<file path="src/rtl/fifo_pkg.sv">
// Purpose: shared defaults for the RAM-backed FIFO (word width, address width, depth).
// Latency: n/a, constants only.
// Backpressure: n/a.
package fifo_pkg;

    localparam int DW    = 4;
    localparam int AW    = 2;
    localparam int DEPTH = 2 ** AW;

endpackage

</file>
<file path="src/rtl/ram_fifo_ctrl_if.sv">
// Purpose: upstream/downstream valid-ready bus plus fill level for ram_fifo_ctrl.
// Latency: n/a, wires only.
// Backpressure: in_ready stalls the producer, out_ready stalls the FIFO output.
interface ram_fifo_ctrl_if #(
    parameter int DW = fifo_pkg::DW,
    parameter int AW = fifo_pkg::AW
);

    logic          in_valid;
    logic          in_ready;
    logic [DW-1:0] in_data;
    logic          out_valid;
    logic          out_ready;
    logic [DW-1:0] out_data;
    logic [AW:0]   level;

    // Environment side: produces input words and consumes output words.
    modport master (
        output in_valid,
        output in_data,
        output out_ready,
        input  in_ready,
        input  out_valid,
        input  out_data,
        input  level
    );

    // FIFO side.
    modport slave (
        input  in_valid,
        input  in_data,
        input  out_ready,
        output in_ready,
        output out_valid,
        output out_data,
        output level
    );

endinterface

</file>
<file path="src/rtl/fifo_mem.sv">
// Purpose: DEPTH x DW storage array, one write port and one registered read port.
// Latency: read data valid one cycle after re.
// Backpressure: none; rdata holds whenever re is low.
module fifo_mem #(
    parameter int DW = fifo_pkg::DW,
    parameter int AW = fifo_pkg::AW
) (
    input  logic          clk,
    input  logic          rst,
    input  logic          we,
    input  logic [AW-1:0] waddr,
    input  logic [DW-1:0] wdata,
    input  logic          re,
    input  logic [AW-1:0] raddr,
    output logic [DW-1:0] rdata
);

    logic [DW-1:0] mem [2**AW];

    // Array write; contents deliberately survive reset.
    always_ff @(posedge clk) begin
        if (we) begin
            mem[waddr] <= wdata;
        end
    end

    // Registered read port; only reloads on a read request.
    always_ff @(posedge clk) begin
        if (rst) begin
            rdata <= '0;
        end else if (re) begin
            rdata <= mem[raddr];
        end
    end

endmodule

</file>
<file path="src/rtl/ram_fifo_ctrl.sv">
// Purpose: FIFO controller over fifo_mem with a registered output stage (4 RAM words + 1 output word).
// Latency: push in cycle t into empty FIFO appears on out_data in t+2; 1 word/cycle sustained.
// Backpressure: in_ready drops when RAM holds 4 words; out_valid/out_data hold while out_ready is low.
module ram_fifo_ctrl #(
    parameter int DW = fifo_pkg::DW,
    parameter int AW = fifo_pkg::AW
) (
    input  logic           clk,
    input  logic           rst,
    ram_fifo_ctrl_if.slave bus
);

    localparam int          DEPTH_L   = 2 ** AW;
    localparam logic [AW:0] FULL_CNT  = (AW+1)'(DEPTH_L);
    localparam logic [AW:0] PTR_ONE   = (AW+1)'(1);

    // Pointers carry one extra bit so full (count == DEPTH) and empty differ.
    logic [AW:0]   wr_ptr;
    logic [AW:0]   rd_ptr;
    logic [AW:0]   ram_count;
    logic          out_valid_q;
    logic          push;
    logic          fetch;
    logic [DW-1:0] rdata;

    assign ram_count = wr_ptr - rd_ptr;

    // in_ready looks only at registered state, never at out_ready.
    assign bus.in_ready = !rst && (ram_count != FULL_CNT);
    assign push         = bus.in_valid && bus.in_ready;

    // Refill the output register when it is empty or being drained. ram_count
    // only reflects earlier pushes, so a fetch never hits this cycle's write slot.
    assign fetch = !rst && (ram_count != '0) && (!out_valid_q || bus.out_ready);

    // Pointer and output-valid state.
    always_ff @(posedge clk) begin
        if (rst) begin
            wr_ptr      <= '0;
            rd_ptr      <= '0;
            out_valid_q <= 1'b0;
        end else begin
            if (push) begin
                wr_ptr <= wr_ptr + PTR_ONE;
            end
            if (fetch) begin
                rd_ptr <= rd_ptr + PTR_ONE;
            end
            if (fetch) begin
                out_valid_q <= 1'b1;
            end else if (bus.out_ready) begin
                out_valid_q <= 1'b0;
            end
        end
    end

    fifo_mem #(
        .DW (DW),
        .AW (AW)
    ) u_mem (
        .clk   (clk),
        .rst   (rst),
        .we    (push),
        .waddr (wr_ptr[AW-1:0]),
        .wdata (bus.in_data),
        .re    (fetch),
        .raddr (rd_ptr[AW-1:0]),
        .rdata (rdata)
    );

    assign bus.out_valid = out_valid_q;
    assign bus.out_data  = rdata;
    assign bus.level     = ram_count + {{AW{1'b0}}, out_valid_q};

endmodule

</file>
<file path="src/flat_wrapper.sv">
// flat-port wrapper written by rule: the top's interface ports become plain ports
module ram_fifo_ctrl_flat 
#(
    parameter int DW = fifo_pkg::DW,
    parameter int AW = fifo_pkg::AW
)
  (clk, rst, bus_in_valid, bus_in_data, bus_out_ready, bus_in_ready, bus_out_valid, bus_out_data, bus_level);
  ram_fifo_ctrl_if #(.DW(DW), .AW(AW)) bus_i ();
  input  logic clk;
  input  logic rst;
  input wire logic [$bits(bus_i.in_valid)-1:0] bus_in_valid;
  input wire logic [$bits(bus_i.in_data)-1:0] bus_in_data;
  input wire logic [$bits(bus_i.out_ready)-1:0] bus_out_ready;
  output wire logic [$bits(bus_i.in_ready)-1:0] bus_in_ready;
  output wire logic [$bits(bus_i.out_valid)-1:0] bus_out_valid;
  output wire logic [$bits(bus_i.out_data)-1:0] bus_out_data;
  output wire logic [$bits(bus_i.level)-1:0] bus_level;
  assign bus_i.in_valid = bus_in_valid;
  assign bus_i.in_data = bus_in_data;
  assign bus_i.out_ready = bus_out_ready;
  assign bus_in_ready = bus_i.in_ready;
  assign bus_out_valid = bus_i.out_valid;
  assign bus_out_data = bus_i.out_data;
  assign bus_level = bus_i.level;
  ram_fifo_ctrl #(.DW(DW), .AW(AW)) u_core (.clk(clk), .rst(rst), .bus(bus_i));
endmodule
</file>
<file path="config.mk">
export PLATFORM = asap7
export DESIGN_NAME = ram_fifo_ctrl_flat
export DESIGN_NICKNAME = d
export VERILOG_FILES = /design/src/rtl/fifo_pkg.sv /design/src/rtl/ram_fifo_ctrl_if.sv /design/src/rtl/fifo_mem.sv /design/src/rtl/ram_fifo_ctrl.sv /design/src/flat_wrapper.sv
export SDC_FILE = /design/constraint.sdc
export NUM_CORES = 1
export LEC_CHECK = 0
export CAP_MARGIN = 10
export CORE_ASPECT_RATIO = 1.1
export CORE_MARGIN = 1
export CORE_UTILIZATION = 38
export CORNER = BC
export DETAILED_ROUTE_END_ITERATION = 6
export DONT_BUFFER_PORTS = 1
export GPL_ROUTABILITY_DRIVEN = 0
export HOLD_SLACK_MARGIN = 12.0
export PLACE_DENSITY_LB_ADDON = 0.08
export SETUP_SLACK_MARGIN = 10.0
export SYNTH_ARGS = -nofsm -noshare
export SYNTH_HDL_FRONTEND = slang
export SYNTH_SLANG_ARGS = --single-unit
</file>
<file path="constraint.sdc">
# times in ps, capacitances in fF
create_clock -name clk -period 230 [get_ports clk]
set_input_delay 11.5 -clock clk [delete_from_list [all_inputs] [get_ports clk]]
set_output_delay 11.5 -clock clk [all_outputs]
set_load 5 [all_outputs]
</file>
Yosys cells after proc, flatten, opt, wreduce, memory -nomap -nowiden
Memory sizes are Yosys's and may differ from the RTL's. A register that Yosys moved wholly into a read port is not among the register bits.
Cells that the tools add are included.
{"block": "word_totals", "regBits": 7, "out_inout_bits": 9, "ramBits": 16, "elab_cells": 22, "mem_count": 1, "inputBits": 8}
{"memory": "u_core.u_mem.mem", "depth": 4, "width": 4, "read_ports": 1, "rd_clocked_by_memory_dff": 1, "write_ports": 1, "line_no": "fifo_mem.sv:18", "rtl": "logic [DW-1:0] mem [2**AW];"}
{"block": "op_classes", "eq_ne": 1, "n_reduce_logical": 9, "n_mux": 4, "add_sub_neg": 4}
{"cell": "$add A3 B1 Y3 const B", "count": 2}
{"cell": "$logic_and A1 B1 Y1", "count": 4}
{"cell": "$mux W1", "count": 4}
{"cell": "$add A3 B1 Y3", "count": 1}
{"cell": "$ne A3 B3 Y1 const B", "count": 1}
{"cell": "$reduce_bool A3 Y1", "count": 1}
{"cell": "$sub A3 B3 Y3", "count": 1}
{"cell": "$logic_not A1 Y1", "count": 2}
{"cell": "$reduce_bool A2 Y1", "count": 1}
{"cell": "$logic_or A1 B1 Y1", "count": 1}

Longest topological paths before layout
Gate-level depths: netlist (run 1).
{"block": "logic_depth", "depth_word": 6, "mapped_depth": 10, "depth_no_buf": 8}

Hierarchy
From an unflattened synthesis (run 1), not the netlist that was laid out.
{"block": "hier_totals", "hier_cells": 184, "hier_area_um2": 23.124}
{"mod": "fifo_mem", "n_inst": 1, "area_each_um2": 13.807, "cells_per_inst": 109, "seq_area_each_um2": 5.832}
{"mod": "ram_fifo_ctrl", "n_inst": 1, "area_each_um2": 9.317, "cells_per_inst": 75, "seq_area_each_um2": 2.041}

Worst setup path before layout (run 1)
Ideal clock, no wire load.
{"block": "synth_path", "path_kind": "reg-to-reg", "startpoint": "register u_core.rd_ptr[0]", "endpoint": "memory u_core.u_mem.mem[3][0]", "arrival_time_ps": 229.8, "period_less_slack_ps": 244.8, "setup_slack_ps": -14.8, "setup_time_ps": 15.0, "path_stages_with_launch": 11, "n_path_buf": 2, "cell_sequence": "DFFHQNx1 -> INVx1 -> NAND2x1 -> FAx1 -> XNOR2x1 -> XNOR2x2 -> BUFx3 -> AO21x1 -> BUFx6f -> NAND2x1 -> OA21x2"}
{"block": "synth_via", "elab_chain_cells": 6}
{"element": "from (decl)", "line_no": "ram_fifo_ctrl.sv:19", "rtl": "logic [AW:0] rd_ptr;"}
{"element": "from (signal assigned)", "line_no": "ram_fifo_ctrl.sv:47", "rtl": "rd_ptr <= rd_ptr + PTR_ONE;"}
{"element": "$sub A3 B3 Y3", "line_no": "ram_fifo_ctrl.sv:26", "rtl": "assign ram_count = wr_ptr - rd_ptr;"}
{"element": "$ne A3 B3 Y1", "line_no": "ram_fifo_ctrl.sv:29", "rtl": "assign bus.in_ready = !rst && (ram_count != FULL_CNT);"}
{"element": "$logic_and A1 B1 Y1", "line_no": "ram_fifo_ctrl.sv:29"}
{"element": "$logic_and A1 B1 Y1", "line_no": "ram_fifo_ctrl.sv:30", "rtl": "assign push = bus.in_valid && bus.in_ready;"}
{"element": "$mux W1", "line_no": "fifo_mem.sv:22", "rtl": "if (we) begin"}
{"element": "$mux W1 (implied by the code)", "line_no": "fifo_mem.sv:23", "rtl": "mem[waddr] <= wdata;"}
{"element": "to (decl)", "line_no": "fifo_mem.sv:18"}
Every way passes these cells.

Worst setup path in the final report (run 1)
{"block": "layout_path", "startpoint": "register u_core.rd_ptr[0]", "endpoint": "output port bus_level[2]"}
{"block": "layout_via", "elab_chain_cells": 2}
{"element": "$sub A3 B3 Y3", "line_no": "ram_fifo_ctrl.sv:26"}
{"element": "$add A3 B1 Y3", "line_no": "ram_fifo_ctrl.sv:73", "rtl": "assign bus.level = ram_count + {{AW{1'b0}}, out_valid_q};"}
{"element": "to (decl)", "line_no": "flat_wrapper.sv:17", "rtl": "output wire logic [$bits(bus_i.level)-1:0] bus_level;"}
Every way passes these cells.

==> load_flow_metrics.sql, run 1 <==
INSERT INTO impl_metrics (metric_group, metric, value, unit) VALUES
('finish', 'most_common_cell_after_layout_fill_and_taps_aside', 'BUFx2_ASAP7_75t_R', ''),
('critical_path', 'required_worst_endpoint', '219', 'ps'),
('timing', 'slew-limit-headroom', '0.811', ''),
('clocking', 'cts_made_buffers', '3', ''),
('finish', 'most-common-layout-cells', 'BUFx2_ASAP7_75t_R (29), DFFHQNx1_ASAP7_75t_R (26), NAND2x1_ASAP7_75t_R (24)', ''),
('synthesis', 'syn-instance-count', '157', ''),
('synthesis', 'syn_avg_cell_area', '0.132', 'um^2'),
('finish', 'drive_above_1_share', '0.510', ''),
('routing', 'drt.antenna.violating_nets', '0', ''),
('floorplanning', 'number_of_placement_rows', '28', ''),
('timing', 'layout_setup_ws', '-1.99', 'ps'),
('timing', 'grt_setup_unrepaired', 'yes', ''),
('outcome', 'outcome', 'finished, violations left', ''),
('routing', 'postRouteWirelength', '381', 'um'),
('grt', 'number_of_global_route_vias_before_repair', '1446', ''),
('routing', 'drt-initial-drc-count', '25', ''),
('critical_path', 'critical_path.max_fanout', '3', ''),
('placed_design', 'place.detailed.instances', '210', ''),
('grt', 'groute.usage.overall', '0.0572', ''),
('clocking', 'clock_tree.root_cell', 'BUFx2_ASAP7_75t_R', ''),
('timing', 'finalHoldViolations', '0', ''),
('synthesis', 'yosysSeqAreaShare', '0.380', ''),
('placed_design', 'port_buffers', '0', ''),
('critical_path', 'timing_worst_setup_path_type', 'register to output port', ''),
('clocking', 'cts-root-to-sink-buffers', '2', ''),
('outcome', 'violations', 'setup timing', ''),
('clocking', 'clock_sink_count', '27', ''),
('critical_path', 'timing.critical_path.from_type', 'register', ''),
('floorplanning', 'die_boundary_height', '9.74', 'um'),
('job', 'cap_viol_max_count', '0', ''),
('power', 'p_leak', '16.8', 'nW'),
('clocking', 'worstSkewPairLatency', '39', 'ps'),
('critical_path', 'worst_ep_arrival_time', '220', 'ps'),
('finish', 'fin_nets', '202', ''),
('grt', 'largest_net_degree_at_the_start_of_global_routing', '17', ''),
('floorplanning', 'design.die.area', '88.1', 'um^2'),
('hold_path', 'worst_hold_path_type', 'input pin to register', ''),
('clocking', 'clk_pin_slew_worst_paths', '37', 'ps'),
('routing', 'avgRoutedWirePerCell', '1.54', 'um'),
('placed_design', 'dpl_worst_slack', '1.77', 'ps'),
('timing', 'final_min_period_over_clock_period', '1.01', ''),
('timing', 'final.min_clock_period', '232', 'ps'),
('finish', 'final_cell_count_no_fill', '248', ''),
('synthesis', 'yosys_register_bits', '27', ''),
('routing', 'drc_violations', '0', ''),
('synthesis', 'count_of_warnings_emitted_by_yosys', '1', ''),
('floorplanning', 'design.portCount', '17', ''),
('finish', 'syn_to_final_growth', '23.1', '%'),
('timing', 'report.final.slew_viol_count', '0', ''),
('synthesis', 'synth_top_cell_by_area', 'DFFHQNx1_ASAP7_75t_R', ''),
('synthesis', 'syn_nets', '166', ''),
('finish', 'ant_diodes', '0', ''),
('synthesis', 'top_cells_by_area_synth', 'DFFHQNx1_ASAP7_75t_R (38%), NAND2x1_ASAP7_75t_R (11%), OA21x2_ASAP7_75t_R (9.4%), OA211x2_ASAP7_75t_R (5.1%), OAI21x1_ASAP7_75t_R (5.1%)', ''),
('floorplanning', 'core_region_area', '52.7', 'um^2'),
('timing', 'setup-tns-final', '-1.99', 'ps'),
('timing', 'finClkSkew', '3.40', 'ps'),
('clocking', 'h_tree_level_count', '1', ''),
('synthesis', 'post_synth_instance_area', '20.7', 'um^2'),
('power', 'power-per-cell-area', '38100', 'nW/um^2'),
('synthesis', 'synth_top_area_frac', '0.380', ''),
('routing', 'drt-vias-per-instance', '5.75', ''),
('placed_design', 'detailedPlacementHpwl', '265', 'um'),
('timing', 'clock.fmax', '4310', 'MHz'),
('timing', 'setup_violations', '1', ''),
('routing', 'drt-pass1-iter-count', '3', ''),
('clocking', 'tritoncts', 'built', ''),
('floorplanning', 'die_x', '9.04', 'um'),
('timing', 'tightestPinTransition', '60.4', 'ps'),
('synthesis', 'post_synth_num_cell_types', '24', ''),
('finish', 'nFillCells', '285', ''),
('routing', 'detailroute.via_count', '1427', ''),
('grt', 'grt_pass1_wl', '638', 'um'),
('power', 'maximum_vdd_drop', '5700', 'uV'),
('floorplanning', 'floorplan.initialDensity', '0.393', ''),
('grt', 'grt-ovfl-total', '0', ''),
('critical_path', 'crit_path_end_kind', 'output port', '');
## logic make-up after synthesis
kind of cell               after synthesis  synth area share
AOI/OAI and AO/OA                       52             0.264
xor gates and xnor gates                 8            0.0633
adders and majority gates                1           0.00985
buffers and inverters                   26            0.0908
DFF                                     27             0.380
and+or+nand+nor                         43             0.192
## flip-flops by register name, indices dropped and copies added (netlist names)
register / flops
u_core.rd_ptr: 3
u_core.bus.out_valid: 1
u_core.wr_ptr: 3
u_core.u_mem.rdata: 4
u_core.u_mem.mem: 16
## layout make-up
| type | count | area, um^2 | share of cell area |
|---|---|---|---|
| multi-input combinational | 105 | 11.2 | 0.441 |
| clock buffer | 4 | 0.656 | 0.0257 |
| inverter | 16 | 0.729 | 0.0286 |
| tap | 56 | 1.63 | 0.0640 |
| sequential | 27 | 7.89 | 0.309 |
| timing repair buffer | 40 | 3.35 | 0.132 |
## per-stage QoR
step           instance area, um^2  total power [mW]   util  hold slack (ps)
2_1_floorplan                 20.9             0.752      -             17.1
3_3_place_gp                  21.9             0.786  0.416             7.31
3_5_place_dp                  21.9             0.788  0.416             7.53
4_1_cts                       25.2             0.966  0.479             14.4
5_1_grt                       25.5              1.00  0.484             14.4
6_report                      25.5             0.972  0.484             15.2
## worst max-delay path, cell delays in order, from the launching register on
cell,delay [ps]
DFFHQNx2_ASAP7_75t_R,52
INVx3_ASAP7_75t_R,10
NAND2x2_ASAP7_75t_R,7
FAx1_ASAP7_75t_R,20
XNOR2x1_ASAP7_75t_R,20
XNOR2x2_ASAP7_75t_R,30
BUFx3_ASAP7_75t_R,15
XNOR2x2_ASAP7_75t_R,26
## synth_stat cells, drive strengths merged
master   n
OR3      2
DFFHQN  27
OA211    9
XNOR2    7
XOR2     1
FA       1
AO21    11
NAND2   27
AND2     4
INV     16
BUF     10
OA21    19
AND3     1
OAI21    9
OR4      5
AOI21    4
OR2      4
## routing by layer
layer | global-route usage | routed length [um] | up-vias
M4 | 0.0159 | 19 | 13
M1 | - | - | 586
M5 | 0.0162 | 10 | 0
M2 | 0.122 | 148 | 784
M3 | 0.122 | 203 | 44
M7 | 0 | 0 | -
M6 | 0 | 0 | 0
## what timing repair did
item,CTS,global route
hold buffers,26,0
pin swaps,14,5
resized for setup,4,3
setup buffers,6,1
hold endpoints to repair,25,0
setup endpoints to repair,22,26
gates cloned,1,0
## path summary, 6_finish.rpt
path                       endpoint  cells past startpoint              startpoint  slack [ps]
max                    bus_level[2]                      7        u_core.rd_ptr[0]          -2
min            u_core.bus.out_valid                      5           bus_out_ready          15
max reg2reg   u_core.u_mem.rdata[2]                     10        u_core.rd_ptr[0]           7
min reg2reg  u_core.u_mem.mem[2][2]                      2  u_core.u_mem.mem[2][2]          45
## where the power goes
part	internal [mW]	switching (mW)
clock	0.0762	0.0596
sequential	0.290	0.0535
combinational	0.253	0.240
total	0.619	0.353
Power figures use the tool's default switching activity.
==> run 2, diff against run 1 <==
- CORE_UTILIZATION: 38 -> 30
==> run 2 against run 1 <==
The flow still finishes with violations (setup timing). Via count is 2.5% lower. Routed wire length increased by 4.7%. Core utilization fell by 10 points. Cell count rose by 2.0%. Total power decreased by 2.6%. Sequential power about the same. Count of clock-buffer cells in the layout is the same. Maximum frequency rose by 0.13%. Global-route usage decreased by 0.87 points. Clock power down 22%. Clock skew fell by 0.14 ps. Largest power group unchanged.
==> load_flow_metrics.sql, run 2 (synthesis gave the netlist of run 1 again) <==
INSERT INTO impl_metrics (metric_group, metric, value, unit) VALUES
('outcome', 'outcome', 'finished, violations left', ''),
('outcome', 'violations', 'setup timing', ''),
('timing', 'finalHoldViolations', '0', ''),
('routing', 'drt-vias-per-instance', '5.50', ''),
('timing', 'layout_setup_ws', '-1.68', 'ps'),
('timing', 'report.final.slew_viol_count', '0', ''),
('floorplanning', 'die_boundary_height', '10.7', 'um'),
('clocking', 'cts_made_buffers', '3', ''),
('hold_path', 'holdPathEnd', 'u_core.bus.out_valid', ''),
('clocking', 'worstSkewPairLatency', '39', 'ps'),
('critical_path', 'worst_r2r_path_depth', '10', ''),
('timing', 'finClkSkew', '3.26', 'ps'),
('grt', 'groute.usage.overall', '0.0485', ''),
('routing', 'avgRoutedWirePerCell', '1.58', 'um'),
('power', 'maximum_vdd_drop', '5020', 'uV'),
('job', 'cap_viol_max_count', '0', ''),
('finish', 'drive_above_1_share', '0.513', ''),
('hold_path', 'worst_hold_path_type', 'input pin to register', ''),
('critical_path', 'timing.critical_path.from_type', 'register', ''),
('hold_path', 'worst_hold_path.num_cells', '5', ''),
('routing', 'drt.antenna.violating_nets', '0', ''),
('floorplanning', 'number_of_placement_rows', '31', ''),
('routing', 'drt-pass1-iter-count', '2', ''),
('critical_path', 'crit_path_end_kind', 'output port', ''),
('finish', 'layout.core_utilization', '0.384', ''),
('grt', 'grt_pass1_wl', '645', 'um'),
('routing', 'drc_violations', '0', ''),
('finish', 'most_common_cell_after_layout_fill_and_taps_aside', 'BUFx2_ASAP7_75t_R', ''),
('critical_path', 'timing.critical_path.cells', 'INVx3, NAND2x2, FAx1, XNOR2x1, XNOR2x2, BUFx6f, XNOR2x2', ''),
('finish', 'largest_registers', 'u_core.u_mem.mem: 16 flops, u_core.u_mem.rdata: 4 flops', ''),
('clocking', 'clock_tree.root_cell', 'BUFx2_ASAP7_75t_R', ''),
('clocking', 'clk_pin_slew_worst_paths', '36', 'ps'),
('finish', 'largest_register_ffs', '16', ''),
('clocking', 'tritoncts', 'built', ''),
('critical_path', 'path_buf_inv', '2', ''),
('critical_path', 'critical_path.max_fanout', '3', ''),
('finish', 'nFillCells', '360', ''),
('floorplanning', 'design.portCount', '17', ''),
('grt', 'number_of_global_route_vias_before_repair', '1396', ''),
('timing', 'slew-limit-headroom', '0.818', ''),
('timing', 'final.min_clock_period', '232', 'ps'),
('timing', 'final_min_period_over_clock_period', '1.01', ''),
('power', 'p_leak', '16.4', 'nW'),
('finish', 'registers.top_by_ff_count', 'u_core.u_mem.mem', ''),
('finish', 'fin_nets', '201', ''),
('clocking', 'clock_sink_count', '27', ''),
('timing', 'grt_setup_unrepaired', 'yes', ''),
('power', 'power-per-cell-area', '37300', 'nW/um^2'),
('timing', 'setup_violations', '1', ''),
('floorplanning', 'design.die.area', '106', 'um^2'),
('placed_design', 'detailedPlacementHpwl', '270', 'um'),
('finish', 'most-common-layout-cells', 'BUFx2_ASAP7_75t_R (29), NAND2x1_ASAP7_75t_R (25), DFFHQNx1_ASAP7_75t_R (25)', ''),
('placed_design', 'dpl_worst_slack', '1.58', 'ps'),
('timing', 'tightestPinTransition', '58.4', 'ps'),
('floorplanning', 'core_region_area', '66.0', 'um^2'),
('finish', 'ant_diodes', '0', ''),
('critical_path', 'worst_ep_arrival_time', '220', 'ps'),
('placed_design', 'port_buffers', '0', ''),
('critical_path', 'critical_path.reg2reg.endpoint', 'u_core.u_mem.rdata[3]', ''),
('timing', 'clock.fmax', '4320', 'MHz'),
('critical_path', 'critical_path.top_delay_family', 'XOR/XNOR gates', ''),
('critical_path', 'timing.reg2reg.setup_slack', '4', 'ps'),
('clocking', 'cts-root-to-sink-buffers', '2', ''),
('routing', 'drt-initial-drc-count', '17', ''),
('finish', 'syn_to_final_growth', '22.4', '%'),
('grt', 'largest_net_degree_at_the_start_of_global_routing', '16', ''),
('floorplanning', 'floorplan.initialDensity', '0.314', ''),
('critical_path', 'critical_path.slowest_cell', 'DFFHQNx2_ASAP7_75t_R', ''),
('critical_path', 'required_worst_endpoint', '219', 'ps'),
('critical_path', 'timing_worst_setup_path_type', 'register to output port', ''),
('critical_path', 'reg2reg_from', 'u_core.rd_ptr[0]', ''),
('critical_path', 'slowest_delay', '51', 'ps'),
('routing', 'postRouteWirelength', '399', 'um'),
('floorplanning', 'die_x', '9.92', 'um'),
('grt', 'grt-ovfl-total', '0', ''),
('critical_path', 'path_common_cell', 'XNOR2x2_ASAP7_75t_R', ''),
('clocking', 'h_tree_level_count', '1', ''),
('routing', 'detailroute.via_count', '1392', ''),
('hold_path', 'hp-start', 'bus_out_ready', '');
run 2: through the flow:
stage | total power [mW] | hold slack, ps | cells | cell area [um^2] | TNS, ps
2_1_floorplan | 0.752 | 17.1 | 157 | 20.9 | 0
3_3_place_gp | 0.788 | 7.17 | 216 | 22.1 | 0
3_5_place_dp | 0.789 | 7.48 | 216 | 22.1 | 0
4_1_cts | 0.934 | 15.1 | 249 | 24.9 | -2.49
5_1_grt | 0.980 | 15.5 | 253 | 25.4 | -23.5
6_report | 0.946 | 16.3 | 253 | 25.4 | -1.68
run 2: area by class of cell:
class,instances,area [um^2],share of cell area
Clock buffer,4,0.452,0.0178
Multi-Input combinational cell,105,11.3,0.444
Inverter,16,0.729,0.0288
Timing Repair Buffer,39,3.21,0.127
Sequential cell,27,7.90,0.312
Tap cell,62,1.81,0.0713
run 2: where the power goes:
group	total, mW	switching [mW]	internal (mW)
Sequential	0.343	0.0531	0.290
Clock	0.106	0.0580	0.0478
Combinational	0.497	0.240	0.257
run 2: layer usage:
layer | wire length [um] | vias up | global-route usage | share of wire
M1 | - | 582 | - | -
M2 | 175 | 771 | 0.107 | 0.44
M3 | 203 | 31 | 0.101 | 0.51
M4 | 13 | 8 | 0.0127 | 0.033
M5 | 7 | 0 | 0.0138 | 0.018
M6 | 0 | 0 | 0 | 0
M7 | 0 | - | 0 | 0
run 2: timing repair:
item                       CTS  global route
pin swaps                   11             4
setup buffers                2             5
hold endpoints to repair    26             0
gates resized for setup      6             3
setup endpoints to repair   21            28
cloned                       1             0
hold buffers                26             0
run 2: tightest hold or removal path, cell delays in order:
cell and delay (ps):
BUFx2_ASAP7_75t_R 12, OAI21x1_ASAP7_75t_R 6, BUFx2_ASAP7_75t_R 12, OA21x2_ASAP7_75t_R 15, BUFx2_ASAP7_75t_R 12
run 2: worst max-delay path by stage:
stage	from	endpoint	cells past startpoint
2_1_floorplan	u_core.rd_ptr[0]	u_core.u_mem.mem[3][0]	10
3_3_place_gp	u_core.rd_ptr[0]	u_core.u_mem.mem[3][1]	8
3_5_place_dp	u_core.rd_ptr[0]	u_core.u_mem.mem[3][0]	8
4_1_cts	u_core.rd_ptr[0]	bus_level[2]	7
5_1_grt	u_core.rd_ptr[0]	bus_level[2]	7
6_report	u_core.rd_ptr[0]	bus_level[2]	7
